Note: the PDK is modified. The flow below ran on IHP SG13G2 with a modified .lib file, in which the cells' delays, pin capacitances and power were randomly rescaled. The results are therefore not those of the original IHP SG13G2. The other PDK files (.lef, .gds, wire RC) are unchanged.

==> config.mk <==
export PLATFORM = ihp-sg13g2
export DESIGN_NAME = hcube_route_unit_flat
export DESIGN_NICKNAME = d
export VERILOG_FILES = /design/src/rtl/hcube_route_unit_pkg.sv /design/src/rtl/hcube_route_unit_if.sv /design/src/rtl/hcube_route_unit_route_fifo.sv /design/src/rtl/hcube_route_unit.sv /design/src/flat_wrapper.sv
export SDC_FILE = /design/constraint.sdc
export NUM_CORES = 1
export LEC_CHECK = 0
export BUFFER_PORTS_ARGS = -buffer_cell sg13g2_buf_2
export CAP_MARGIN = 20
export CORE_UTILIZATION = 35
export CTS_CLUSTER_SIZE = 7
export DETAILED_ROUTE_END_ITERATION = 7
export GPL_TIMING_DRIVEN = 0
export LIB_FILES = /design/modified/sg13g2_stdcell_typ_1p20V_25C.lib
export PLACE_DENSITY = 0.61
export SYNTH_ARGS = -nofsm -noshare
export SYNTH_HDL_FRONTEND = slang
export SYNTH_SLANG_ARGS = --single-unit
==> constraint.sdc <==
create_clock -name clk -period 1 [get_ports clk]
set_input_delay 0.2 -clock clk [delete_from_list [all_inputs] [get_ports clk]]
set_output_delay 0.2 -clock clk [all_outputs]
set_load 0.005 [all_outputs]
==> src/rtl/hcube_route_unit_pkg.sv <==
// Shared widths and the combinational helpers used by the hypercube route unit:
// Hamming(7,4) syndrome/correction and dimension-order port selection.
package noc_route_pkg;

    localparam int PAYLOAD_W = 7;
    localparam int MAX_DIM   = 16;

    function automatic logic [2:0] ham_syndrome(input logic [PAYLOAD_W-1:0] d);
        logic p1, p2, p4;
        p1 = d[0] ^ d[2] ^ d[4] ^ d[6];
        p2 = d[1] ^ d[2] ^ d[5] ^ d[6];
        p4 = d[3] ^ d[4] ^ d[5] ^ d[6];
        return {p4, p2, p1};
    endfunction

    // A non-zero syndrome names the 1-based position of the flipped bit.
    function automatic logic [PAYLOAD_W-1:0] ham_correct(input logic [PAYLOAD_W-1:0] d);
        logic [2:0]           syn;
        logic [PAYLOAD_W-1:0] c;
        syn = ham_syndrome(d);
        c   = d;
        for (int i = 0; i < PAYLOAD_W; i++) begin
            if (syn == 3'(i + 1)) c[i] = ~d[i];
        end
        return c;
    endfunction

    // Returns dim when x is zero (local core), else lowest or highest set bit.
    function automatic int route_sel(input logic [MAX_DIM-1:0] x, input logic msb_first,
                                     input int dim);
        int sel;
        sel = dim;
        if (msb_first) begin
            for (int i = 0; i < MAX_DIM; i++) begin
                if (i < dim && x[i]) sel = i;
            end
        end else begin
            for (int i = MAX_DIM - 1; i >= 0; i--) begin
                if (i < dim && x[i]) sel = i;
            end
        end
        return sel;
    endfunction

endpackage

==> src/rtl/hcube_route_unit_if.sv <==
// Flit input stream plus the one-hot multi-port output stream of a router input.
interface hcube_route_unit_if
    import noc_route_pkg::*;
#(
    parameter int DIM = 4
);
    localparam int FLIT_W = PAYLOAD_W + DIM;

    logic              in_valid;
    logic              in_ready;
    logic [FLIT_W-1:0] in_flit;
    logic [DIM:0]      out_valid;
    logic [DIM:0]      out_ready;
    logic [FLIT_W-1:0] out_flit;

    modport master (
        output in_valid, in_flit, out_ready,
        input  in_ready, out_valid, out_flit
    );

    modport slave (
        input  in_valid, in_flit, out_ready,
        output in_ready, out_valid, out_flit
    );
endinterface

==> src/rtl/hcube_route_unit_route_fifo.sv <==
// Power-of-two circular FIFO with a first-word-fall-through read port.
module route_fifo
    import noc_route_pkg::*;
#(
    parameter int WIDTH = 11,
    parameter int DEPTH = 4
) (
    input  logic                     clk,
    input  logic                     rst_n,
    input  logic                     push,
    input  logic                     pop,
    input  logic [WIDTH-1:0]         wdata,
    output logic [WIDTH-1:0]         rdata,
    output logic                     full,
    output logic                     empty,
    output logic [$clog2(DEPTH):0]   count
);
    localparam int AW = $clog2(DEPTH);
    localparam int CW = AW + 1;

    logic [WIDTH-1:0] mem [DEPTH];
    logic [AW-1:0]    wr_ptr;
    logic [AW-1:0]    rd_ptr;
    logic             do_push;
    logic             do_pop;

    assign full    = (count == CW'(DEPTH));
    assign empty   = (count == '0);
    assign do_push = push && !full;
    assign do_pop  = pop && !empty;
    assign rdata   = mem[rd_ptr];

    // Pointers wrap naturally because DEPTH is a power of two.
    always_ff @(posedge clk or negedge rst_n) begin
        if (!rst_n) begin
            wr_ptr <= '0;
            rd_ptr <= '0;
            count  <= '0;
        end else begin
            if (do_push) wr_ptr <= wr_ptr + 1'b1;
            if (do_pop)  rd_ptr <= rd_ptr + 1'b1;
            count <= count + CW'(do_push) - CW'(do_pop);
        end
    end

    always_ff @(posedge clk) begin
        if (do_push) mem[wr_ptr] <= wdata;
    end

endmodule

==> src/rtl/hcube_route_unit.sv <==
// Router input stage: FIFO, Hamming correction and dimension-order route on the
// head flit, one-hot presentation register and a saturating corrected-flit count.
module hcube_route_unit
    import noc_route_pkg::*;
#(
    parameter int             DIM        = 4,
    parameter logic [DIM-1:0] NODE_ADDR  = '0,
    parameter int             FIFO_DEPTH = 4,
    parameter bit             MSB_FIRST  = 1'b0,
    parameter int             CNT_W      = 8
) (
    input  logic               clk,
    input  logic               rst_n,
    hcube_route_unit_if.slave  bus,
    input  logic               corr_clr,
    output logic [CNT_W-1:0]   corr_cnt
);
    localparam int FLIT_W = PAYLOAD_W + DIM;
    localparam int CW     = $clog2(FIFO_DEPTH) + 1;
    localparam int PORTS  = DIM + 1;
    localparam int IDX_W  = $clog2(PORTS);

    function automatic logic [CNT_W-1:0] sat_inc(input logic [CNT_W-1:0] v);
        return (&v) ? v : v + 1'b1;
    endfunction

    logic              in_ready_q;
    logic              push_p0;
    logic              load_p0;
    logic              full_p0;
    logic              empty_p0;
    logic [CW-1:0]     count_p0;
    logic [CW-1:0]     count_nxt;
    logic [FLIT_W-1:0] head_p0;
    logic [2:0]        syn_p0;
    logic [FLIT_W-1:0] fix_p0;
    logic [DIM-1:0]    x_p0;
    logic [IDX_W-1:0]  idx_p0;
    logic [DIM:0]      oh_p0;
    logic [DIM:0]      oh_p1;
    logic [FLIT_W-1:0] flit_p1;
    logic              vld_p1;
    logic              retire_p1;

    assign push_p0 = bus.in_valid && in_ready_q && !full_p0;

    route_fifo #(
        .WIDTH (FLIT_W),
        .DEPTH (FIFO_DEPTH)
    ) u_fifo (
        .clk   (clk),
        .rst_n (rst_n),
        .push  (push_p0),
        .pop   (load_p0),
        .wdata (bus.in_flit),
        .rdata (head_p0),
        .full  (full_p0),
        .empty (empty_p0),
        .count (count_p0)
    );

    // p0: correction and routing computed on the FIFO head
    assign syn_p0 = ham_syndrome(head_p0[FLIT_W-1 -: PAYLOAD_W]);
    assign fix_p0 = {ham_correct(head_p0[FLIT_W-1 -: PAYLOAD_W]), head_p0[DIM-1:0]};
    assign x_p0   = head_p0[DIM-1:0] ^ NODE_ADDR;
    assign idx_p0 = IDX_W'(route_sel(MAX_DIM'(x_p0), MSB_FIRST, DIM));
    assign oh_p0  = PORTS'(1) << idx_p0;

    assign vld_p1    = |oh_p1;
    assign retire_p1 = |(oh_p1 & bus.out_ready);
    assign load_p0   = !empty_p0 && (!vld_p1 || retire_p1);
    assign count_nxt = count_p0 + CW'(push_p0) - CW'(load_p0);

    // in_ready follows the post-edge occupancy so it never depends on same-cycle pops.
    always_ff @(posedge clk or negedge rst_n) begin
        if (!rst_n) in_ready_q <= 1'b0;
        else        in_ready_q <= (count_nxt < CW'(FIFO_DEPTH));
    end

    // p1: presentation register, held until one selected sink accepts
    always_ff @(posedge clk or negedge rst_n) begin
        if (!rst_n) begin
            oh_p1   <= '0;
            flit_p1 <= '0;
        end else if (load_p0) begin
            oh_p1   <= oh_p0;
            flit_p1 <= fix_p0;
        end else if (retire_p1) begin
            oh_p1   <= '0;
        end
    end

    always_ff @(posedge clk or negedge rst_n) begin
        if (!rst_n)                          corr_cnt <= '0;
        else if (corr_clr)                   corr_cnt <= '0;
        else if (load_p0 && syn_p0 != 3'd0)  corr_cnt <= sat_inc(corr_cnt);
    end

    assign bus.in_ready  = in_ready_q;
    assign bus.out_valid = oh_p1;
    assign bus.out_flit  = flit_p1;

endmodule

==> src/flat_wrapper.sv <==
// flat-port wrapper written by rule: the top's interface ports become plain ports
module hcube_route_unit_flat import noc_route_pkg::*;
#(
    parameter int             DIM        = 4,
    parameter logic [DIM-1:0] NODE_ADDR  = '0,
    parameter int             FIFO_DEPTH = 4,
    parameter bit             MSB_FIRST  = 1'b0,
    parameter int             CNT_W      = 8
)
  (clk, rst_n, corr_clr, corr_cnt, bus_in_valid, bus_in_flit, bus_out_ready, bus_in_ready, bus_out_valid, bus_out_flit);
  hcube_route_unit_if #(.DIM(DIM)) bus_i ();
  input  logic clk;
  input  logic rst_n;
  input  logic corr_clr;
  output logic [CNT_W-1:0] corr_cnt;
  input wire logic [$bits(bus_i.in_valid)-1:0] bus_in_valid;
  input wire logic [$bits(bus_i.in_flit)-1:0] bus_in_flit;
  input wire logic [$bits(bus_i.out_ready)-1:0] bus_out_ready;
  output wire logic [$bits(bus_i.in_ready)-1:0] bus_in_ready;
  output wire logic [$bits(bus_i.out_valid)-1:0] bus_out_valid;
  output wire logic [$bits(bus_i.out_flit)-1:0] bus_out_flit;
  assign bus_i.in_valid = bus_in_valid;
  assign bus_i.in_flit = bus_in_flit;
  assign bus_i.out_ready = bus_out_ready;
  assign bus_in_ready = bus_i.in_ready;
  assign bus_out_valid = bus_i.out_valid;
  assign bus_out_flit = bus_i.out_flit;
  hcube_route_unit #(.DIM(DIM), .NODE_ADDR(NODE_ADDR), .FIFO_DEPTH(FIFO_DEPTH), .MSB_FIRST(MSB_FIRST), .CNT_W(CNT_W)) u_core (.clk(clk), .rst_n(rst_n), .bus(bus_i), .corr_clr(corr_clr), .corr_cnt(corr_cnt));
endmodule
==> ihp-sg13g2_excerpts/config.mk <==
# Some lines of ihp-sg13g2/config.mk
# A value set with ?= is a default, which the design's own settings replace.
export DONT_USE_CELLS += \
sg13g2_lgcp_1 \
sg13g2_sighold \
sg13g2_slgcp_1 \
sg13g2_dfrbp_2
export CORE_MARGIN ?= 17.5
export PLACE_DENSITY ?= 0.65
export MIN_ROUTING_LAYER    ?= Metal2
export MAX_ROUTING_LAYER    ?= Metal5
==> ihp-sg13g2_excerpts/tech.lef <==
# Some lines of ihp-sg13g2/lef/sg13g2_tech.lef
LAYER Metal2
  TYPE ROUTING ;
  DIRECTION VERTICAL ;
  PITCH 0.48 ;
  WIDTH 0.20 ;
END Metal2
LAYER Metal3
  TYPE ROUTING ;
  DIRECTION HORIZONTAL ;
  PITCH 0.42 ;
  WIDTH 0.20 ;
END Metal3
LAYER Metal4
  TYPE ROUTING ;
  DIRECTION VERTICAL ;
  PITCH 0.48 ;
  WIDTH 0.20 ;
END Metal4
LAYER Metal5
  TYPE ROUTING ;
  DIRECTION HORIZONTAL ;
  PITCH 0.42 ;
  WIDTH 0.20 ;
END Metal5
# Some lines of ihp-sg13g2/lef/sg13g2_stdcell.lef
SITE CoreSite
  CLASS CORE ;
  SIZE 0.48 BY 3.78 ;
END CoreSite
==> ihp-sg13g2_excerpts/setRC.tcl <==
# Some lines of ihp-sg13g2/setRC.tcl
# kohm/um and pF/um, for estimates until the routed wires are extracted.
set_layer_rc -layer Metal2 -resistance 2.53519E-03 -capacitance 1.69121E-04
set_layer_rc -layer Metal3 -resistance 1.54329E-03 -capacitance 1.82832E-04
set_layer_rc -layer Metal4 -resistance 6.31424E-04 -capacitance 1.66454E-04
set_layer_rc -layer Metal5 -resistance 6.84051E-04 -capacitance 8.57431E-05
set_wire_rc -signal -resistance 2.07259E-03 -capacitance 1.73072E-04
set_wire_rc -clock -resistance 2.48603E-03 -capacitance 1.44812E-04
==> ihp-sg13g2_excerpts/modified/cells.lib <==
/* Modified .lib (not the original IHP SG13G2 values) */
/* An excerpt, not the whole library; the values are the modified ones that the flow read. It holds,
   for a selection of cell families, the type with the most total area after synthesis of run 1.
   Some cells of the worst setup path after synthesis of run 1 are included. Delay tables are given
   for some arcs of that path, cut to the rows and columns near its slews and loads. Where several
   tables fit an arc's edges, the slowest sets its delay; tables that set no delay on this path are
   left out. Further tables are examples, with their first few index points only. Everything else is
   left out. */
/* /design/modified/sg13g2_stdcell_typ_1p20V_25C.lib (modified) */
library (sg13g2_stdcell_typ_1p20V_25C) {
  delay_model : table_lookup;
  capacitive_load_unit (1,pf);
  leakage_power_unit : "1pW";
  time_unit : "1ns";
  voltage_unit : "1V";
  nom_voltage : 1.2;
  power_lut_template (POWER_7x7ds1) {
    variable_1 : input_transition_time;
    variable_2 : total_output_net_capacitance;
  }
  lu_table_template (TIMING_DELAY_7x7ds1) {
    variable_1 : input_net_transition;
    variable_2 : total_output_net_capacitance;
  }
  power_lut_template (passive_POWER_7x1ds1) {
    variable_1 : input_transition_time;
  }
  cell (sg13g2_a21oi_1) {
    area : 9.072;
    cell_leakage_power : 68.6862;
    pin (Y) {
      direction : "output";
      function : "!((A1*A2)+B1)";
    }
    pin (A1) {
      direction : "input";
      capacitance : 0.00235086;
      rise_capacitance : 0.00232902;
      fall_capacitance : 0.0023727;
    }
    pin (A2) {
      direction : "input";
      capacitance : 0.0023786;
      rise_capacitance : 0.00241474;
      fall_capacitance : 0.00234246;
    }
    pin (B1) {
      direction : "input";
      capacitance : 0.00224507;
      rise_capacitance : 0.00230006;
      fall_capacitance : 0.00219008;
    }
  }
  cell (sg13g2_a22oi_1) {
    area : 10.8486;
    pin (Y) {
      direction : "output";
      function : "!((A1*A2)+(B1*B2))";
      timing () {
        related_pin : "B1";
        timing_sense : negative_unate;
        timing_type : combinational;
        when : "(A1 * !A2)";
        cell_fall (TIMING_DELAY_7x7ds1) {
          index_1 ("0.0186, 0.0966");
          index_2 ("0.001, 0.0234");
          values ( \
            "0.0192519, 0.0649363", \
            "0.0318862, 0.0831898" \
          );
        }
      }
    }
    pin (A1) {
      direction : "input";
      capacitance : 0.00242082;
      rise_capacitance : 0.00240284;
      fall_capacitance : 0.00243879;
    }
    pin (A2) {
      direction : "input";
      capacitance : 0.00241464;
      rise_capacitance : 0.00245471;
      fall_capacitance : 0.00237458;
    }
    pin (B1) {
      direction : "input";
      capacitance : 0.00236954;
      rise_capacitance : 0.00247654;
      fall_capacitance : 0.00226255;
    }
    pin (B2) {
      direction : "input";
      capacitance : 0.002352;
      rise_capacitance : 0.00240146;
      fall_capacitance : 0.00230256;
    }
  }
  cell (sg13g2_and2_1) {
    area : 9.072;
    cell_leakage_power : 82.566;
    pin (X) {
      direction : "output";
      function : "(A*B)";
      timing () {
        related_pin : "A";
        timing_sense : positive_unate;
        timing_type : combinational;
        cell_rise (TIMING_DELAY_7x7ds1) {
          index_1 ("0.0186, 0.0966");
          index_2 ("0.001, 0.0234, 0.039");
          values ( \
            "0.0444193, 0.0905049, 0.119786", \
            "0.0659864, 0.112724, 0.141954" \
          );
        }
      }
    }
    pin (A) {
      direction : "input";
      capacitance : 0.00294937;
      rise_capacitance : 0.00295147;
      fall_capacitance : 0.00294726;
    }
    pin (B) {
      direction : "input";
      capacitance : 0.0029419;
      rise_capacitance : 0.00300382;
      fall_capacitance : 0.00287998;
    }
  }
  cell (sg13g2_buf_16) {
    area : 45.36;
    cell_leakage_power : 803.526;
    pin (X) {
      direction : "output";
      function : "A";
      timing () {
        related_pin : "A";
        timing_sense : positive_unate;
        timing_type : combinational;
        cell_rise (TIMING_DELAY_7x7ds1) {
          index_1 ("0.0186, 0.0966");
          index_2 ("0.001, 0.3744, 0.624");
          values ( \
            "0.0285445, 0.0662704, 0.0887415", \
            "0.0477411, 0.0860758, 0.108499" \
          );
        }
      }
    }
    pin (A) {
      direction : "input";
      capacitance : 0.0156859;
      rise_capacitance : 0.0159489;
      fall_capacitance : 0.0154229;
    }
  }
  cell (sg13g2_dfrbpq_1) {
    area : 48.9888;
    cell_leakage_power : 321.625;
    pin (Q) {
      direction : "output";
      function : "IQ";
      timing () {
        related_pin : "CLK";
        timing_sense : non_unate;
        timing_type : rising_edge;
        cell_rise (TIMING_DELAY_7x7ds1) {
          index_1 ("0.0186, 0.0966");
          index_2 ("0.001, 0.0234");
          values ( \
            "0.10004, 0.141796", \
            "0.124085, 0.166209" \
          );
        }
      }
    }
    pin (CLK) {
      direction : "input";
      capacitance : 0.00271429;
      rise_capacitance : 0.00290996;
      fall_capacitance : 0.002486;
      internal_power () {
        rise_power (passive_POWER_7x1ds1) {
          index_1 ("0.0186, 0.0966, 0.174");
          values ( \
            "0.00817463, 0.00788877, 0.00790831" \
          );
        }
      }
    }
    pin (D) {
      direction : "input";
      capacitance : 0.00139123;
      rise_capacitance : 0.00138134;
      fall_capacitance : 0.00140113;
    }
    pin (RESET_B) {
      direction : "input";
      capacitance : 0.00498493;
      rise_capacitance : 0.00499466;
      fall_capacitance : 0.00497681;
    }
    ff (IQ,IQN) {
      clear : "RESET_B'";
      clocked_on : "CLK";
      next_state : "D";
    }
  }
  cell (sg13g2_inv_1) {
    area : 5.4432;
    cell_leakage_power : 72.4537;
    pin (Y) {
      direction : "output";
      function : "!(A)";
      timing () {
        related_pin : "A";
        timing_sense : negative_unate;
        timing_type : combinational;
        cell_rise (TIMING_DELAY_7x7ds1) {
          index_1 ("0.0186, 0.0966, 0.174");
          index_2 ("0.001, 0.0234");
          values ( \
            "0.0123388, 0.0509381", \
            "0.0239, 0.0764274", \
            "0.0296756, 0.096618" \
          );
        }
      }
    }
    pin (A) {
      direction : "input";
      capacitance : 0.00278143;
      rise_capacitance : 0.00283162;
      fall_capacitance : 0.00273124;
    }
  }
  cell (sg13g2_mux2_1) {
    area : 18.144;
    cell_leakage_power : 288.217;
    pin (X) {
      direction : "output";
      function : "(!S*A0)+(S*A1)";
      internal_power () {
        related_pin : "S";
        rise_power (POWER_7x7ds1) {
          index_1 ("0.0186, 0.0966");
          index_2 ("0.001, 0.0234");
          values ( \
            "0.00825986, 0.00860621", \
            "0.00817674, 0.00850552" \
          );
        }
      }
    }
    pin (A0) {
      direction : "input";
      capacitance : 0.00275274;
      rise_capacitance : 0.00279478;
      fall_capacitance : 0.0027107;
    }
    pin (A1) {
      direction : "input";
      capacitance : 0.00285576;
      rise_capacitance : 0.00289763;
      fall_capacitance : 0.0028139;
    }
    pin (S) {
      direction : "input";
      capacitance : 0.00499981;
      rise_capacitance : 0.00504562;
      fall_capacitance : 0.00495399;
    }
  }
  cell (sg13g2_mux4_1) {
    area : 38.1024;
    pin (X) {
      direction : "output";
      function : "(A0*(!S0*!S1))+(A1*(S0*!S1))+(A2*(!S0*S1))+(A3*(S0*S1))";
      timing () {
        related_pin : "S0";
        timing_sense : negative_unate;
        timing_type : combinational;
        when : "(A2 * !A3 * S1)";
        cell_fall (TIMING_DELAY_7x7ds1) {
          index_1 ("0.0186, 0.0966");
          index_2 ("0.001, 0.0234, 0.039");
          values ( \
            "0.120798, 0.170983, 0.195923", \
            "0.145345, 0.195443, 0.22045" \
          );
        }
      }
    }
    pin (A0) {
      direction : "input";
      capacitance : 0.00275458;
      rise_capacitance : 0.00279762;
      fall_capacitance : 0.00271153;
    }
    pin (A1) {
      direction : "input";
      capacitance : 0.00273214;
      rise_capacitance : 0.00277254;
      fall_capacitance : 0.00269175;
    }
    pin (A2) {
      direction : "input";
      capacitance : 0.00275324;
      rise_capacitance : 0.00279457;
      fall_capacitance : 0.00271191;
    }
    pin (A3) {
      direction : "input";
      capacitance : 0.00281438;
      rise_capacitance : 0.00285456;
      fall_capacitance : 0.0027742;
    }
    pin (S0) {
      direction : "input";
      capacitance : 0.00816629;
      rise_capacitance : 0.00973235;
      fall_capacitance : 0.00660023;
    }
    pin (S1) {
      direction : "input";
      capacitance : 0.00496787;
      rise_capacitance : 0.00502257;
      fall_capacitance : 0.00491317;
    }
  }
  cell (sg13g2_nand2_1) {
    area : 7.2576;
    cell_leakage_power : 60.9342;
    pin (Y) {
      direction : "output";
      function : "!(A*B)";
      timing () {
        related_pin : "A";
        timing_sense : negative_unate;
        timing_type : combinational;
        cell_rise (TIMING_DELAY_7x7ds1) {
          index_1 ("0.0186, 0.0966");
          index_2 ("0.001, 0.0234");
          values ( \
            "0.0193103, 0.0738313", \
            "0.0371498, 0.110086" \
          );
        }
      }
    }
    pin (A) {
      direction : "input";
      capacitance : 0.00268391;
      rise_capacitance : 0.00272271;
      fall_capacitance : 0.00264512;
    }
    pin (B) {
      direction : "input";
      capacitance : 0.00276965;
      rise_capacitance : 0.00287931;
      fall_capacitance : 0.00265999;
    }
  }
  cell (sg13g2_nor3_1) {
    area : 9.072;
    cell_leakage_power : 76.0673;
    pin (Y) {
      direction : "output";
      function : "!(A+B+C)";
    }
    pin (A) {
      direction : "input";
      capacitance : 0.00349274;
      rise_capacitance : 0.00344535;
      fall_capacitance : 0.00354011;
    }
    pin (B) {
      direction : "input";
      capacitance : 0.00350582;
      rise_capacitance : 0.00349467;
      fall_capacitance : 0.00351698;
    }
    pin (C) {
      direction : "input";
      capacitance : 0.00336256;
      rise_capacitance : 0.00345237;
      fall_capacitance : 0.00327275;
    }
  }
  cell (sg13g2_nor3_2) {
    area : 16.3296;
    pin (Y) {
      direction : "output";
      function : "!(A+B+C)";
      timing () {
        related_pin : "A";
        timing_sense : negative_unate;
        timing_type : combinational;
        cell_rise (TIMING_DELAY_7x7ds1) {
          index_1 ("0.0186, 0.0966");
          index_2 ("0.001, 0.0468");
          values ( \
            "0.0467797, 0.183924", \
            "0.0635766, 0.202254" \
          );
        }
      }
    }
    pin (A) {
      direction : "input";
      capacitance : 0.00668124;
      rise_capacitance : 0.00660494;
      fall_capacitance : 0.00675755;
    }
    pin (B) {
      direction : "input";
      capacitance : 0.00667209;
      rise_capacitance : 0.00667017;
      fall_capacitance : 0.00667399;
    }
    pin (C) {
      direction : "input";
      capacitance : 0.00646335;
      rise_capacitance : 0.00666205;
      fall_capacitance : 0.00626463;
    }
  }
  cell (sg13g2_o21ai_1) {
    area : 9.072;
    cell_leakage_power : 115.242;
    pin (Y) {
      direction : "output";
      function : "!((A1+A2)*B1)";
      timing () {
        related_pin : "A1";
        timing_sense : negative_unate;
        timing_type : combinational;
        cell_rise (TIMING_DELAY_7x7ds1) {
          index_1 ("0.0186, 0.0966");
          index_2 ("0.001, 0.0234");
          values ( \
            "0.046789, 0.156539", \
            "0.0667438, 0.179222" \
          );
        }
      }
    }
    pin (A1) {
      direction : "input";
      capacitance : 0.00310183;
      rise_capacitance : 0.00318705;
      fall_capacitance : 0.00301661;
    }
    pin (A2) {
      direction : "input";
      capacitance : 0.00307335;
      rise_capacitance : 0.00324534;
      fall_capacitance : 0.00290137;
    }
    pin (B1) {
      direction : "input";
      capacitance : 0.00295286;
      rise_capacitance : 0.00303565;
      fall_capacitance : 0.00287007;
    }
  }
  cell (sg13g2_or3_1) {
    area : 12.7008;
    cell_leakage_power : 81.6884;
    pin (X) {
      direction : "output";
      function : "(A+B+C)";
      timing () {
        related_pin : "A";
        timing_sense : positive_unate;
        timing_type : combinational;
        cell_rise (TIMING_DELAY_7x7ds1) {
          index_1 ("0.0186, 0.0966");
          index_2 ("0.001, 0.0234, 0.039");
          values ( \
            "0.0374427, 0.0766743, 0.102026", \
            "0.0611564, 0.100617, 0.125945" \
          );
        }
      }
    }
    pin (A) {
      direction : "input";
      capacitance : 0.0025164;
      rise_capacitance : 0.00252667;
      fall_capacitance : 0.00250615;
    }
    pin (B) {
      direction : "input";
      capacitance : 0.0024518;
      rise_capacitance : 0.00248745;
      fall_capacitance : 0.00241615;
    }
    pin (C) {
      direction : "input";
      capacitance : 0.00233099;
      rise_capacitance : 0.00242441;
      fall_capacitance : 0.00223758;
    }
  }
  cell (sg13g2_tiehi) {
    area : 7.2576;
    cell_leakage_power : 47.0335;
    pin (L_HI) {
      direction : "output";
      function : "1";
    }
  }
  cell (sg13g2_xnor2_1) {
    area : 14.5152;
    cell_leakage_power : 194.767;
    pin (Y) {
      direction : "output";
      function : "!(A^B)";
      timing () {
        related_pin : "A";
        timing_sense : positive_unate;
        timing_type : combinational;
        when : "B";
        cell_fall (TIMING_DELAY_7x7ds1) {
          index_1 ("0.0186, 0.0966, 0.174");
          index_2 ("0.001, 0.0234");
          values ( \
            "0.0412919, 0.097411", \
            "0.0619057, 0.118143", \
            "0.0755009, 0.132015" \
          );
        }
      }
      internal_power () {
        related_pin : "B";
        rise_power (POWER_7x7ds1) {
          index_1 ("0.0186, 0.0966");
          index_2 ("0.001, 0.0234");
          values ( \
            "0.00469325, 0.00467374", \
            "0.00449431, 0.00458732" \
          );
        }
      }
    }
    pin (A) {
      direction : "input";
      capacitance : 0.00455365;
      rise_capacitance : 0.00458053;
      fall_capacitance : 0.00452677;
    }
    pin (B) {
      direction : "input";
      capacitance : 0.00412153;
      rise_capacitance : 0.00413878;
      fall_capacitance : 0.00410428;
    }
  }
}
The following results are with the modified .lib, not the original.
==> Word level (Yosys, flattened, before mapping) <==
Memory sizes are Yosys's and may differ from the RTL's.
Index checks and enable logic that the tools add are counted.
{ "word_totals": {"regBits": 32, "ramBits": 44, "input_bits": 20, "out_inout_bits": 25, "word_cells": 79, "n_memories": 1} }
{ "memory_table": {"columns": ["memory", "words", "word_bits", "read_ports", "rd_ports_with_merged_regs", "wr", "line", "text"], "rows": [
  ["u_core.u_fifo.mem", 4, 11, 1, 0, 1, "hcube_route_unit_route_fifo.sv:21", "logic [WIDTH-1:0] mem [DEPTH];"]
]} }
{ "classes": {"n_addsub": 7, "n_lt_le_gt_ge": 1, "eq_ne": 9, "shift": 1, "n_mux": 18, "bitwise_logic": 17, "reduce_logical": 18} }
{ "op_table": {"columns": ["cell", "count"], "rows": [
  ["8-bit two-way mux", 3],
  ["3-bit == test, second input constant", 5],
  ["3-bit two-way mux", 4],
  ["5-bit two-way mux", 2],
  ["5-bit OR reduction", 2],
  ["1-bit two-way mux", 9],
  ["1-bit XOR", 9],
  ["8-bit by 1-bit adder with 8-bit output, second input constant", 1],
  ["8-bit AND reduction", 1],
  ["1-bit inverter", 7],
  ["3-bit by 1-bit adder with 3-bit output", 2],
  ["3-bit by 2-bit == test with 1-bit output, second input constant", 2],
  ["1-bit logical AND", 6],
  ["3-bit by 1-bit subtractor with 3-bit output", 2],
  ["5-bit AND", 1],
  ["1-bit by 3-bit << shifter with 5-bit output, first input constant", 1],
  ["2-bit by 1-bit adder with 2-bit output, second input constant", 2],
  ["2-bit nonzero test", 2],
  ["3-bit by 1-bit == test with 1-bit output, second input constant", 1],
  ["1-bit zero test", 3],
  ["3-bit zero test", 1],
  ["3-bit < comparator, second input constant", 1],
  ["3-bit nonzero test", 1],
  ["2-bit != test, second input constant", 1],
  ["other kinds (2)", 2]
]} }

==> Depth between registers and ports, before layout <==
Gate-level depths: netlist of run 1.
An unclocked memory read counts as a cell.
{ "logic_depth": {"word_depth": 8, "mapped_depth": 10, "ltp_nobuf": 6} }

==> Hierarchy <==
A second synthesis of run 1 with hierarchy kept.
{ "unflattened": {"hier_cells": 334, "area_unflattened_um2": 7148.5} }
{ "modules_own_cells": {"columns": ["mod", "n_inst", "cells_per_inst", "area_each_um2", "seq_area_each_um2"], "rows": [
  ["route_fifo", 1, 157, 4318.3, 2498.4],
  ["hcube_route_unit", 1, 177, 2830.2, 1224.7]
]} }

==> Worst setup path before layout of run 1 <==
Ideal clock, no wire load.
{ "synth_timing": {"kind": "register -> register", "from": "reg u_core.u_fifo.rd_ptr[0]", "to": "reg u_core.corr_cnt[4]", "setup_time_ns": 0.075, "t_arrival_ns": 0.732, "required_ns": 0.925, "setup_slack_ns": 0.193, "stages_incl_launch_ff": 9, "n_path_buf": 2, "period_less_slack_ns": 0.807, "cell_sequence": "dfrbpq_1 > buf_16 > mux4_1 > xnor2_1 > mux2_2 > a22oi_1 > buf_2 > nor3_2 > mux2_1"} }
{ "synth_between": {"elab_chain_len": 8, "word_cells_on_any_way": 14, "cone_classes": "bitwise (9); reduce/logical (4); memory (1)"} }
{ "synth_rtl": {"columns": ["item", "line", "text"], "rows": [
  ["start: declaration", "hcube_route_unit_route_fifo.sv:23", "logic [AW-1:0] rd_ptr;"],
  ["start signal: assignment", "hcube_route_unit_route_fifo.sv:41", "if (do_pop) rd_ptr <= rd_ptr + 1'b1;"],
  ["memory 4 x 11 bit (*)", null, null],
  ["1-bit XOR, on equally long branches (3 in series)", "hcube_route_unit_pkg.sv:10, hcube_route_unit_pkg.sv:11, hcube_route_unit_pkg.sv:12", null],
  ["3-bit nonzero test (*)", "hcube_route_unit.sv:96", "else if (load_p0 && syn_p0 != 3'd0) corr_cnt <= sat_inc(corr_cnt);"],
  ["1-bit logical AND (*)", "hcube_route_unit.sv:96", null],
  ["2-bit nonzero test (no source line) (*)", null, null],
  ["2-bit AND reduction (no source line) (*)", null, null],
  ["end signal: assignment", "hcube_route_unit.sv:96", null],
  ["end: declaration", "hcube_route_unit.sv:16", "output logic [CNT_W-1:0] corr_cnt"]
]} }
Every way passes the cells marked *; elsewhere a longest branch is shown, timed or not.
A chain may end at the register's enable or synchronous reset.

==> Final worst setup path of run 1 <==
{ "layout_timing": {"from": "reg u_core.u_fifo.rd_ptr[0]", "to": "reg u_core.corr_cnt[6]"} }
The elaborated chain is that of the path after synthesis.

==> Use of the excerpt's cells after synthesis of run 1 <==
{ "synth_cell_usage": {"columns": ["cell_type", "count", "total_area_um2"], "rows": [
  ["dfrbpq_1", 76, 3723.1],
  ["mux2_1", 46, 834.6],
  ["mux4_1", 11, 419.1],
  ["xnor2_1", 15, 217.7],
  ["o21ai_1", 18, 163.3],
  ["nand2_1", 22, 159.7],
  ["buf_16", 2, 90.7],
  ["a21oi_1", 8, 72.6],
  ["a22oi_1", 6, 65.1],
  ["and2_1", 7, 63.5],
  ["nor3_1", 7, 63.5],
  ["or3_1", 4, 50.8],
  ["inv_1", 9, 49.0],
  ["nor3_2", 1, 16.3],
  ["tiehi", 1, 7.3],
  ["types not in the excerpt (18)", 72, 760.2],
  ["total", 305, 6756.6]
]} }

==> Cell delays on the worst setup path before layout of run 1 <==
Ideal clock, no wire load.
{ "synth_path_start": {"kind": "register -> register", "launch_clk_at_ns": 0.0000} }
{ "synth_path_arcs": {"columns": ["cell_type", "pins", "edge_in_out", "in_slew_ns", "load_cap_pF", "cell_delay_ns", "t_out_ns"], "rows": [
  ["dfrbpq_1", "CLK -> Q", "rise -> rise", 0.0000, 0.0160, 0.1221, 0.1221],
  ["buf_16", "A -> X", "rise -> rise", 0.0477, 0.0452, 0.0402, 0.1623],
  ["mux4_1", "S0 -> X", "rise -> fall", 0.0135, 0.0180, 0.1573, 0.3196],
  ["xnor2_1", "A -> Y", "fall -> fall", 0.0523, 0.0140, 0.0828, 0.4024],
  ["mux2_2", "S -> X", "fall -> rise", 0.0592, 0.0150, 0.1046, 0.5070],
  ["a22oi_1", "B1 -> Y", "rise -> fall", 0.0317, 0.0024, 0.0242, 0.5312],
  ["buf_2", "A -> X", "fall -> fall", 0.0219, 0.0208, 0.0455, 0.5767],
  ["nor3_2", "A -> Y", "fall -> rise", 0.0227, 0.0050, 0.0598, 0.6365],
  ["mux2_1", "S -> X", "rise -> fall", 0.0513, 0.0014, 0.0953, 0.7318]
]} }
{ "synth_capture": {"t_arrival_ns": 0.7318, "required_ns": 0.9249, "setup_slack_ns": 0.1931} }

The following results are with the modified .lib, not the original.
==> flow_summary.ini, run 1 <==
[status]
run_status = finished, violations left
failed_checks = fanout limit

[synth]
synth.cell_area_um2 = 6760
synth-seq-area-share_pct = 55.1
yosys_register_bits = 76
synth.avg_cell_area_um2 = 22.2
synth.distinct_cells = 33
yosysWarnings = 1
netlist_instances = 305

[hold_path]
hold_path_stages = 2
timing.hold.worst_endpoint = u_core.corr_cnt[2]$_DFFE_PN0P_
holdCritStartpoint = corr_clr
hold_path.class = in2reg

[route]
vias = 2632
antenna_left = 0
drt_pass1_iterations = 4
drc_violations_left = 0
route.final.wire_length_um = 11800
dr.first_iter.drc_count = 139
drt-wirelength-per-cell_um = 26.6
post_drt_via_cell_ratio = 5.90

[cts]
ctsRootBufferMaster = buf_4
cts_num_sinks = 76
cts.reportedPaths.clkPinSlew_ns = 0.01
clock_path_buffers = 2
tritoncts.num_buffers = 17
tritoncts = built
worstSkewPairLatency_ns = 0.15
htreeDepth = 4

[critical_path]
crit_start = u_core.u_fifo.rd_ptr[0]$_DFFE_PN0P_
timing.reg2reg.worst_path_depth = 13
reg2reg_from = u_core.u_fifo.rd_ptr[0]$_DFFE_PN0P_
cp-start-kind = flip-flop
r2r-end = u_core.corr_cnt[6]$_DFFE_PN0P_
required_worst_endpoint_ns = 1.08
critPathCaptureType = flip-flop
timing.critical_path.arrival_ns = 1.00
flop2flop_setup_slack_ns = 0.08
worstPathMaxFanout = 8
worst-setup-path-type = reg2reg

[die]
initial_utilization_pct = 35.9
die-height_um = 174
design.core.area_um2 = 18800
pin_count = 45
num_tap_cells = 0
design.die.area_um2 = 30300
rows = 36
die_width_um = 174

[timing]
report.final.setup_viol = 0
period_needed_ns = 0.925
finalCritPeriodShare_pct = 92.5
setup_ws_ns = 0.0754
finClkSkew_ns = 0.00516
hold_viol = 0
rsz_0062_raised_after_global_routing = no
slew_violations = 0
final.hold.worst_slack_ns = 0.123
tightest_slew_ns = 0.169
max_freq_ghz = 1.08
slew_headroom_pct = 93.3
drv_fanout = 1

[finish]
layout.nets = 464
util_after_layout_pct = 43.5
flow.area_growth_from_synthesis_pct = 21.0
nFillCells = 1127
diodes = 0
post_route_cells_drive_above_1_share_pct = 17.0

[place]
place_congestion = 0.481
port_buffers = 43
dpl_worst_slack_ns = -0.227
place.detailed.hpwl_um = 9010

[grt]
grt_pass1_vias = 2775
grt_antenna_before_repair = 0
global_route.overflow_total = 0
grt_start_max_net_pins = 17
grt_first_pass_wirelength_um = 18600
grt_use_total_pct = 5.46

[run]
drv_cap = 0
[stage by stage]
step	setup TNS (ns)	instance area [um2]	instances
2_1_floorplan	0	7070	348
3_3_place_gp	0	7460	391
3_5_place_dp	-1.72	7590	409
4_1_cts	0	8080	439
5_1_grt	0	8180	446
6_report	0	8180	446
[state kept, by name, summed over array words and instances, names as in the netlist]
signal                count
u_core.bus.out_flit      11
u_core.u_fifo.mem        44
u_core.u_fifo.wr_ptr      2
u_core.bus.out_valid      5
u_core.corr_cnt           8
u_core.bus.in_ready       1
u_core.u_fifo.count       3
u_core.u_fifo.rd_ptr      2
[cell usage after synthesis]
library cell / instances / area share (%)
dfrbpq_1: 76 / 55
mux2_1: 46 / 12
nand2_1: 22 / 2.4
o21ai_1: 18 / 2.4
nand3_1: 15 / 2.0
xnor2_1: 15 / 3.2
mux4_1: 11 / 6.2
inv_1: 9 / 0.73
a21oi_1: 8 / 1.1
buf_1: 8 / 0.86
and2_1: 7 / 0.94
nor3_1: 7 / 0.94
a22oi_1: 6 / 0.96
nor2_1: 6 / 0.64
a21o_1: 5 / 0.94
nand2b_1: 5 / 0.67
xor2_1: 5 / 1.1
nor2b_1: 4 / 0.54
nor4_1: 4 / 0.64
or3_1: 4 / 0.75
buf_2: 3 / 0.40
nand4_1: 3 / 0.48
or4_1: 3 / 0.64
and3_1: 2 / 0.38
buf_16: 2 / 1.3
mux2_2: 2 / 0.59
nand3b_1: 2 / 0.38
or2_1: 2 / 0.27
a221oi_1: 1 / 0.21
buf_8: 1 / 0.35
nand2_2: 1 / 0.16
nor3_2: 1 / 0.24
tiehi: 1 / 0.11
[worst max path at each step]
stage,end,slack (ns),cells past startpoint
after detailed placement,u_core.corr_cnt[6]$_DFFE_PN0P_,-0.23,12
after floorplan,u_core.corr_cnt[4]$_DFFE_PN0P_,0.19,8
after CTS,u_core.corr_cnt[6]$_DFFE_PN0P_,0.01,13
after global placement,u_core.u_fifo.mem[0][5]$_DFFE_PP_,0.06,7
final,u_core.corr_cnt[6]$_DFFE_PN0P_,0.08,13
after global routing,u_core.corr_cnt[6]$_DFFE_PN0P_,0.003,13
[worst max-delay path, cell delays in order, from the launching register on]
cell and delay [ns]:
dfrbpq_2 0.12, buf_16 0.04, buf_16 0.03, buf_8 0.05, mux4_1 0.16, buf_1 0.04, xor2_1 0.05, nand3_1 0.09
a22oi_1 0.05, buf_4 0.05, buf_8 0.03, buf_4 0.05, nand3b_1 0.06, a21oi_1 0.03
[cell families after synthesis]
family / share of synthesized area (%)
AO/OA/AOI/OAI: 5.61
AND/OR/NAND/NOR: 12.1
flip-flops: 55.1
buffers and inverters: 3.68
multiplexers: 19.1
other: 0.107
XOR/XNOR: 4.30
[repair_timing]
action / 4_1_cts / 5_1_grt
setup buffers: 9 / 7
pin swaps: 4 / 2
hold endpoints to repair: 0 / 0
endpoints found under the setup margin: 15 / 9
resized for setup: 4 / 6
hold buffers: 0 / 0
[routing by layer]
layer / global-route usage, % / wire length [um] / share of wire (%) / up-vias
Metal1: - / - / - / 1410
Metal2: 13.8 / 6440 / 54 / 1173
Metal3: 8.50 / 5200 / 44 / 49
Metal4: 0.134 / 209 / 1.8 / 0
Metal5: 0 / 0 / 0 / -
[layout by cell type (no fill, tap or decap), types with 5 or more instances in the layout]
cell type,netlist,final
a21o_1,5,5
a21oi_1,8,8
a22oi_1,6,6
and2_1,7,7
buf_1,8,37
buf_2,3,46
buf_8,1,19
dfrbpq_1,76,75
inv_1,9,13
mux2_1,46,46
mux4_1,11,11
nand2_1,22,22
nand2b_1,5,5
nand3_1,15,15
nor2_1,6,6
nor3_1,7,7
o21ai_1,18,18
tiehi,1,44
xnor2_1,15,15
xor2_1,5,5
[cell type report]
| class | count | area, um2 | share of cell area (%) |
|---|---|---|---|
| tie cells | 44 | 319 | 3.91 |
| inverters | 9 | 49.0 | 0.599 |
| clock inverters | 4 | 21.8 | 0.266 |
| flip-flops and latches | 76 | 3720 | 45.6 |
| clock buffers | 17 | 392 | 4.79 |
| plain buffers | 14 | 205 | 2.51 |
| multi-input cells | 205 | 2780 | 34.0 |
| repair buffers | 77 | 686 | 8.39 |
Power of run 1 is not shown: default switching activity piles up to over one toggle a cycle in this logic, so the estimate is an artifact.
==> run 2: changes to the inputs <==
--- a/config.mk
+++ b/config.mk
@@ -7,12 +7,15 @@
 export LEC_CHECK = 0
 export BUFFER_PORTS_ARGS = -buffer_cell sg13g2_buf_2
 export CAP_MARGIN = 20
+export CELL_PAD_IN_SITES_DETAIL_PLACEMENT = 0
+export CELL_PAD_IN_SITES_GLOBAL_PLACEMENT = 1
 export CORE_UTILIZATION = 35
 export CTS_CLUSTER_SIZE = 7
 export DETAILED_ROUTE_END_ITERATION = 7
 export GPL_TIMING_DRIVEN = 0
 export LIB_FILES = /design/modified/sg13g2_stdcell_typ_1p20V_25C.lib
-export PLACE_DENSITY = 0.61
+export PLACE_DENSITY = 0.69
 export SYNTH_ARGS = -nofsm -noshare
 export SYNTH_HDL_FRONTEND = slang
+export SYNTH_HIERARCHICAL = 1
 export SYNTH_SLANG_ARGS = --single-unit
The following results are with the modified .lib, not the original.
==> flow_summary.ini, run 2 <==
[route]
dr.first_iter.drc_count = 88
drt-wirelength-per-cell_um = 28.6
post_drt_via_cell_ratio = 6.03
drt_pass1_iterations = 4
vias = 2853
drc_violations_left = 0
antenna_left = 0
route.final.wire_length_um = 13500

[synth]
area_fraction_of_the_dominant_cell_type_after_synthesis_pct = 52.1
dominantRegCellSynth = dfrbpq_1
synth_xor_xnor_area_share_pct = 3.45
synth.mux.area_fraction_pct = 19.3
synth.avg_cell_area_um2 = 21.4
ys_top_cells_by_count = dfrbpq_1 (76), mux2_1 (52), nand2_1 (21)
yosysWarnings = 5
synth-simple-area-share_pct = 13.9
synth-seq-area-share_pct = 52.1
netlist.top_cell.by_area = dfrbpq_1
synth_compound_gate_area_share_pct = 5.68
netlist_instances = 334
post-synth-top-count-cell = dfrbpq_1
largest_family_of_logic_cells_by_synthesized_area = multiplexers
synth.distinct_cells = 40
leading_post_synthesis_cells_by_cell_area = dfrbpq_1 (52%), mux2_1 (13%), mux4_1 (5.9%)
synth.cell_area_um2 = 7150
yosys_register_bits = 76

[cts]
ctsRootBufferMaster = buf_8
cts.reportedPaths.clkPinSlew_ns = 0.01
htreeDepth = 4
worstSkewPairLatency_ns = 0.13
tritoncts.num_buffers = 17
tritoncts = built
cts_num_sinks = 76
cts_hold_buffers = 0
clock_path_buffers = 2

[timing]
tightest_slew_ns = 0.198
finalCritPeriodShare_pct = 96.3
slew_headroom_pct = 92.1
hold_viol = 0
slew_violations = 0
max_freq_ghz = 1.04
period_needed_ns = 0.963
drv_fanout = 1
finClkSkew_ns = 0.00699
setup_ws_ns = 0.0366
fin_tns_setup_ns = 0
final.hold.worst_slack_ns = 0.169
report.final.setup_viol = 0

[status]
run_status = finished, violations left
failed_checks = fanout limit

[place]
port_buffers = 44
place.detailed.hpwl_um = 10200
dpl_worst_slack_ns = -0.368
placed_cells = 440
place_congestion = 0.454

[die]
design.core.area_um2 = 19900
initial_utilization_pct = 35.9
pin_count = 45
rows = 37
die_width_um = 178
design.die.area_um2 = 31700
num_tap_cells = 0
die-height_um = 178

[finish]
area.sequential_um2 = 3730
largest_reg_flops = 44
multiInputGateArea_um2 = 3080
regMostFlops = u_core/u_fifo/mem
final_cells = 473
mostFrequentLayoutCell = dfrbpq_1
diodes = 0
post_route_cells_drive_above_1_share_pct = 22.0
flow.area_growth_from_synthesis_pct = 26.0
layout.nets = 491
nFillCells = 1149
layout_common_cells = dfrbpq_1 (74), mux2_1 (52), buf_2 (51)

[hold_path]
hold_path_stages = 1
timing.hold.worst_endpoint = u_core/bus.in_ready$_DFF_PN0_
hold_path.class = reg2reg
holdCritStartpoint = u_core/u_fifo/count[2]$_DFF_PN0_

[grt]
grt_start_max_net_pins = 17
grt_pass1_vias = 3061
grt_use_total_pct = 6.01
global_route.overflow_total = 0
grt_antenna_before_repair = 0
grt_first_pass_wirelength_um = 20900

[critical_path]
critPathCaptureType = flip-flop
cp-start-kind = flip-flop
r2r-end = u_core/corr_cnt[3]$_DFFE_PN0P_
timing.reg2reg.worst_path_depth = 11
worstPathMaxFanout = 8
required_worst_endpoint_ns = 1.06
timing.critical_path.arrival_ns = 1.02
flop2flop_setup_slack_ns = 0.04
reg2reg_from = u_core/u_fifo/rd_ptr[0]$_DFFE_PN0P_
worst-setup-path-type = reg2reg

[run]
drv_cap = 0
run 2: cell types whose count changed after synthesis, sizes merged, moves of 3 or more:
cell | before | now
nor2 | 6 | 16
inv | 9 | 17
a221oi | 1 | 7
mux2 | 48 | 53
a21oi | 8 | 4
nor2b | 4 | 8
o21ai | 18 | 14
and4 | 0 | 3
buf | 14 | 17
run 2: area by class of cell:
type                    instances  share of cell area [%]
repair buffers                 76                    7.95
flip-flops and latches         76                    41.4
tie cells                      44                    3.54
plain buffers                  16                    3.26
clock inverters                 4                   0.242
multi-input cells             223                    34.2
inverters                      17                    1.17
clock buffers                  17                    8.32
run 2: cells by family after synthesis:
kind of cell	count (synthesis)
XOR/XNOR	17
AO/OA/AOI/OAI	37
AND/OR/NAND/NOR	105
other	1
multiplexers	64
flip-flops	76
buffers and inverters	34
run 2: worst max-delay path by stage:
stage | start | endpoint | slack, ns | cells past startpoint
2_1_floorplan | u_core/u_fifo/rd_ptr[0]$_DFFE_PN0P_ | u_core/corr_cnt[3]$_DFFE_PN0P_ | 0.03 | 9
3_3_place_gp | u_core/u_fifo/rd_ptr[0]$_DFFE_PN0P_ | u_core/corr_cnt[3]$_DFFE_PN0P_ | -0.13 | 9
3_5_place_dp | u_core/u_fifo/rd_ptr[0]$_DFFE_PN0P_ | u_core/corr_cnt[3]$_DFFE_PN0P_ | -0.37 | 11
4_1_cts | u_core/u_fifo/rd_ptr[0]$_DFFE_PN0P_ | u_core/corr_cnt[3]$_DFFE_PN0P_ | -0.0002 | 11
5_1_grt | u_core/u_fifo/rd_ptr[0]$_DFFE_PN0P_ | u_core/corr_cnt[3]$_DFFE_PN0P_ | -0.001 | 11
6_report | u_core/u_fifo/rd_ptr[0]$_DFFE_PN0P_ | u_core/corr_cnt[3]$_DFFE_PN0P_ | 0.04 | 11
run 2: timing repair:
action,CTS,global route
endpoints found under the setup margin,47,27
gates resized for setup,17,9
pin swaps,3,5
setup buffers,9,4
run 2: per-layer routing:
metal	track usage, %	vias up	wire length (um)
Metal2	15.1	1314	7450
Metal4	0	0	150
Metal3	9.53	39	5940
Metal5	0	-	0
Metal1	-	1500	-
run 2: critical path, cell delays in order (launching register included):
cell      delay (ns)
dfrbpq_2        0.14
buf_8           0.04
buf_8           0.05
mux4_1          0.14
buf_8           0.04
xnor2_1         0.08
nand3_1         0.06
a22oi_1         0.04
buf_2           0.04
buf_4           0.05
nor4_2          0.10
mux2_1          0.11
run 2: stage by stage:
| stage | util (%) | instance area, um2 |
|---|---|---|
| after global placement | 39.4 | 7870 |
| after CTS | 44.9 | 8950 |
| after floorplan | - | 7470 |
| final | 45.2 | 9010 |
| after detailed placement | 40.1 | 8000 |
| after global routing | 45.2 | 9010 |
Power of run 2 is left out for the same reason.
==> run 3: changes to the inputs <==
--- a/config.mk
+++ b/config.mk
@@ -15,6 +15,7 @@
 export GPL_TIMING_DRIVEN = 0
 export LIB_FILES = /design/modified/sg13g2_stdcell_typ_1p20V_25C.lib
 export PLACE_DENSITY = 0.69
+export REMOVE_ABC_BUFFERS = 1
 export SYNTH_ARGS = -nofsm -noshare
 export SYNTH_HDL_FRONTEND = slang
 export SYNTH_HIERARCHICAL = 1
The following results are with the modified .lib, not the original.
==> flow_summary.ini, run 3 (synthesis results as in run 2) <==
[die]
initial_utilization_pct = 35.9
die_width_um = 178
design.die.area_um2 = 31700
die-height_um = 178
design.core.area_um2 = 19900
pin_count = 45
rows = 37
num_tap_cells = 0

[cts]
tritoncts.num_buffers = 17
htreeDepth = 4
cts_num_sinks = 76
worstSkewPairLatency_ns = 0.13
tritoncts = built
cts.reportedPaths.clkPinSlew_ns = 0.01
clock_path_buffers = 2
ctsRootBufferMaster = buf_8

[hold_path]
holdCritStartpoint = u_core/bus.out_flit[9]$_DFFE_PN0P_
hold_path_stages = 2
hold_path.class = reg2reg
timing.hold.worst_endpoint = u_core/bus.out_flit[9]$_DFFE_PN0P_

[finish]
largest_reg_flops = 44
postLayoutCellArea_um2 = 8820
mostFrequentLayoutCell = dfrbpq_1
post_route_cells_drive_above_1_share_pct = 19.3
layout.nets = 490
layout_common_cells = dfrbpq_1 (72), mux2_1 (52), buf_2 (49)
regMostFlops = u_core/u_fifo/mem
diodes = 0
nFillCells = 1164
flow.area_growth_from_synthesis_pct = 23.4

[timing]
finalCritPeriodShare_pct = 94.2
max_freq_ghz = 1.06
drv_fanout = 1
tightest_slew_ns = 0.211
report.final.setup_viol = 0
period_needed_ns = 0.942
finClkSkew_ns = 0.00411
slew_headroom_pct = 91.6
hold_viol = 0
slew_violations = 0

[critical_path]
cp-start-kind = flip-flop
cp_common_cell = buf_4
required_worst_endpoint_ns = 1.05
reg2reg_from = u_core/u_fifo/rd_ptr[0]$_DFFE_PN0P_
cp_slowest_cell = mux4_1
timing.critical_path.arrival_ns = 0.99
critPathCaptureType = flip-flop
timing.critical_path.buf_inv = 4
flop2flop_setup_slack_ns = 0.06
worstPathMaxFanout = 8
worst-setup-path-type = reg2reg
critical_path.max_stage_delay_ns = 0.15
cp_cell_sequence = buf_4, buf_8, mux4_1, buf_2, xnor2_1, nand3_1, a22oi_1, buf_4, nor4_2, mux2_1
r2r-end = u_core/corr_cnt[3]$_DFFE_PN0P_
timing.reg2reg.worst_path_depth = 10
critPathTopFamily = multiplexers
crit_start = u_core/u_fifo/rd_ptr[0]$_DFFE_PN0P_

[grt]
grt_first_pass_wirelength_um = 20500
grt_use_metal2_pct = 13.9
grt_use_total_pct = 5.86
grt_antenna_before_repair = 0
grt_util_metal3_pct = 9.89
gr-max-usage-layer = Metal2
global_route.overflow_total = 0
grt_start_max_net_pins = 17
grt_pass1_vias = 3048
global_route.usage.metal4_pct = 0

[route]
drt-wirelength-per-cell_um = 27.8
vias = 2833
dr.first_iter.drc_count = 87
drc_violations_left = 0
post_drt_via_cell_ratio = 6.00
antenna_left = 0
route.final.wire_length_um = 13100
drt_pass1_iterations = 4

[run]
drv_cap = 0

[place]
place_congestion = 0.461
placed_cell_area_um2 = 7770
port_buffers = 44
place.detailed.hpwl_um = 9700

[status]
run_status = finished, violations left
failed_checks = fanout limit
==> run 3: changes by cell type in the layout (fill, tap and decap cells not counted), sizes merged <==
cell	delta
buf	-1
==> run 3: cell type report <==
cell class	count	area (um2)	area share (%)
tie	44	319	3.62
multi-input combinational	223	3070	34.8
inverter	17	105	1.19
sequential	76	3730	42.3
clock inverter	4	21.8	0.247
clock buffer	17	749	8.49
timing repair buffer	91	826	9.36
==> run 3: what timing repair did <==
item	in CTS	in global routing
gates resized for setup	14	12
hold buffers	0	0
setup buffers	12	8
pin swaps	5	4
endpoints found under the setup margin	47	34
==> run 3: worst max-delay path by stage <==
stage	endpoint	slack, ns	cells after the start
floorplan	u_core/u_fifo/count[2]$_DFF_PN0_	-0.27	8
global placement	u_core/u_fifo/count[2]$_DFF_PN0_	-0.71	9
detailed placement	u_core/u_fifo/count[1]$_DFF_PN0_	-0.41	13
CTS	u_core/u_fifo/mem[1][9]$_DFFE_PP_	0.002	12
global route	u_core/u_fifo/mem[1][9]$_DFFE_PP_	-0.0006	12
finish	u_core/corr_cnt[3]$_DFFE_PN0P_	0.06	10
==> run 3: worst reg2reg max path, stage by stage, from the launching register on <==
cell and delay, ns:
dfrbpq_1 0.11, buf_4 0.07, buf_8 0.05, mux4_1 0.16, buf_2 0.05, xnor2_1 0.08
nand3_1 0.05, a22oi_1 0.04, buf_4 0.06, nor4_2 0.10, mux2_1 0.11
==> run 3: per-layer routing <==
metal   wire length (um)  vias up
Metal3              6000       21
Metal2              7040     1311
Metal4                69        0
Metal5                 0        -
Metal1                 -     1501
==> run 3: stage by stage <==
stage                     hold slack, ns   TNS (ns)  util (%)  cells  setup WS (ns)
final                              0.171          0      44.2    472         0.0578
after detailed placement           0.170      -6.42      39.0    431         -0.409
after global routing               0.171  -0.000585      44.2    472      -0.000585
after global placement             0.171     -21.74      38.0    404         -0.708
after CTS                          0.173          0      43.7    464        0.00177
after floorplan                    0.164      -4.79         -    360         -0.274
Power of run 3 is left out for the same reason.
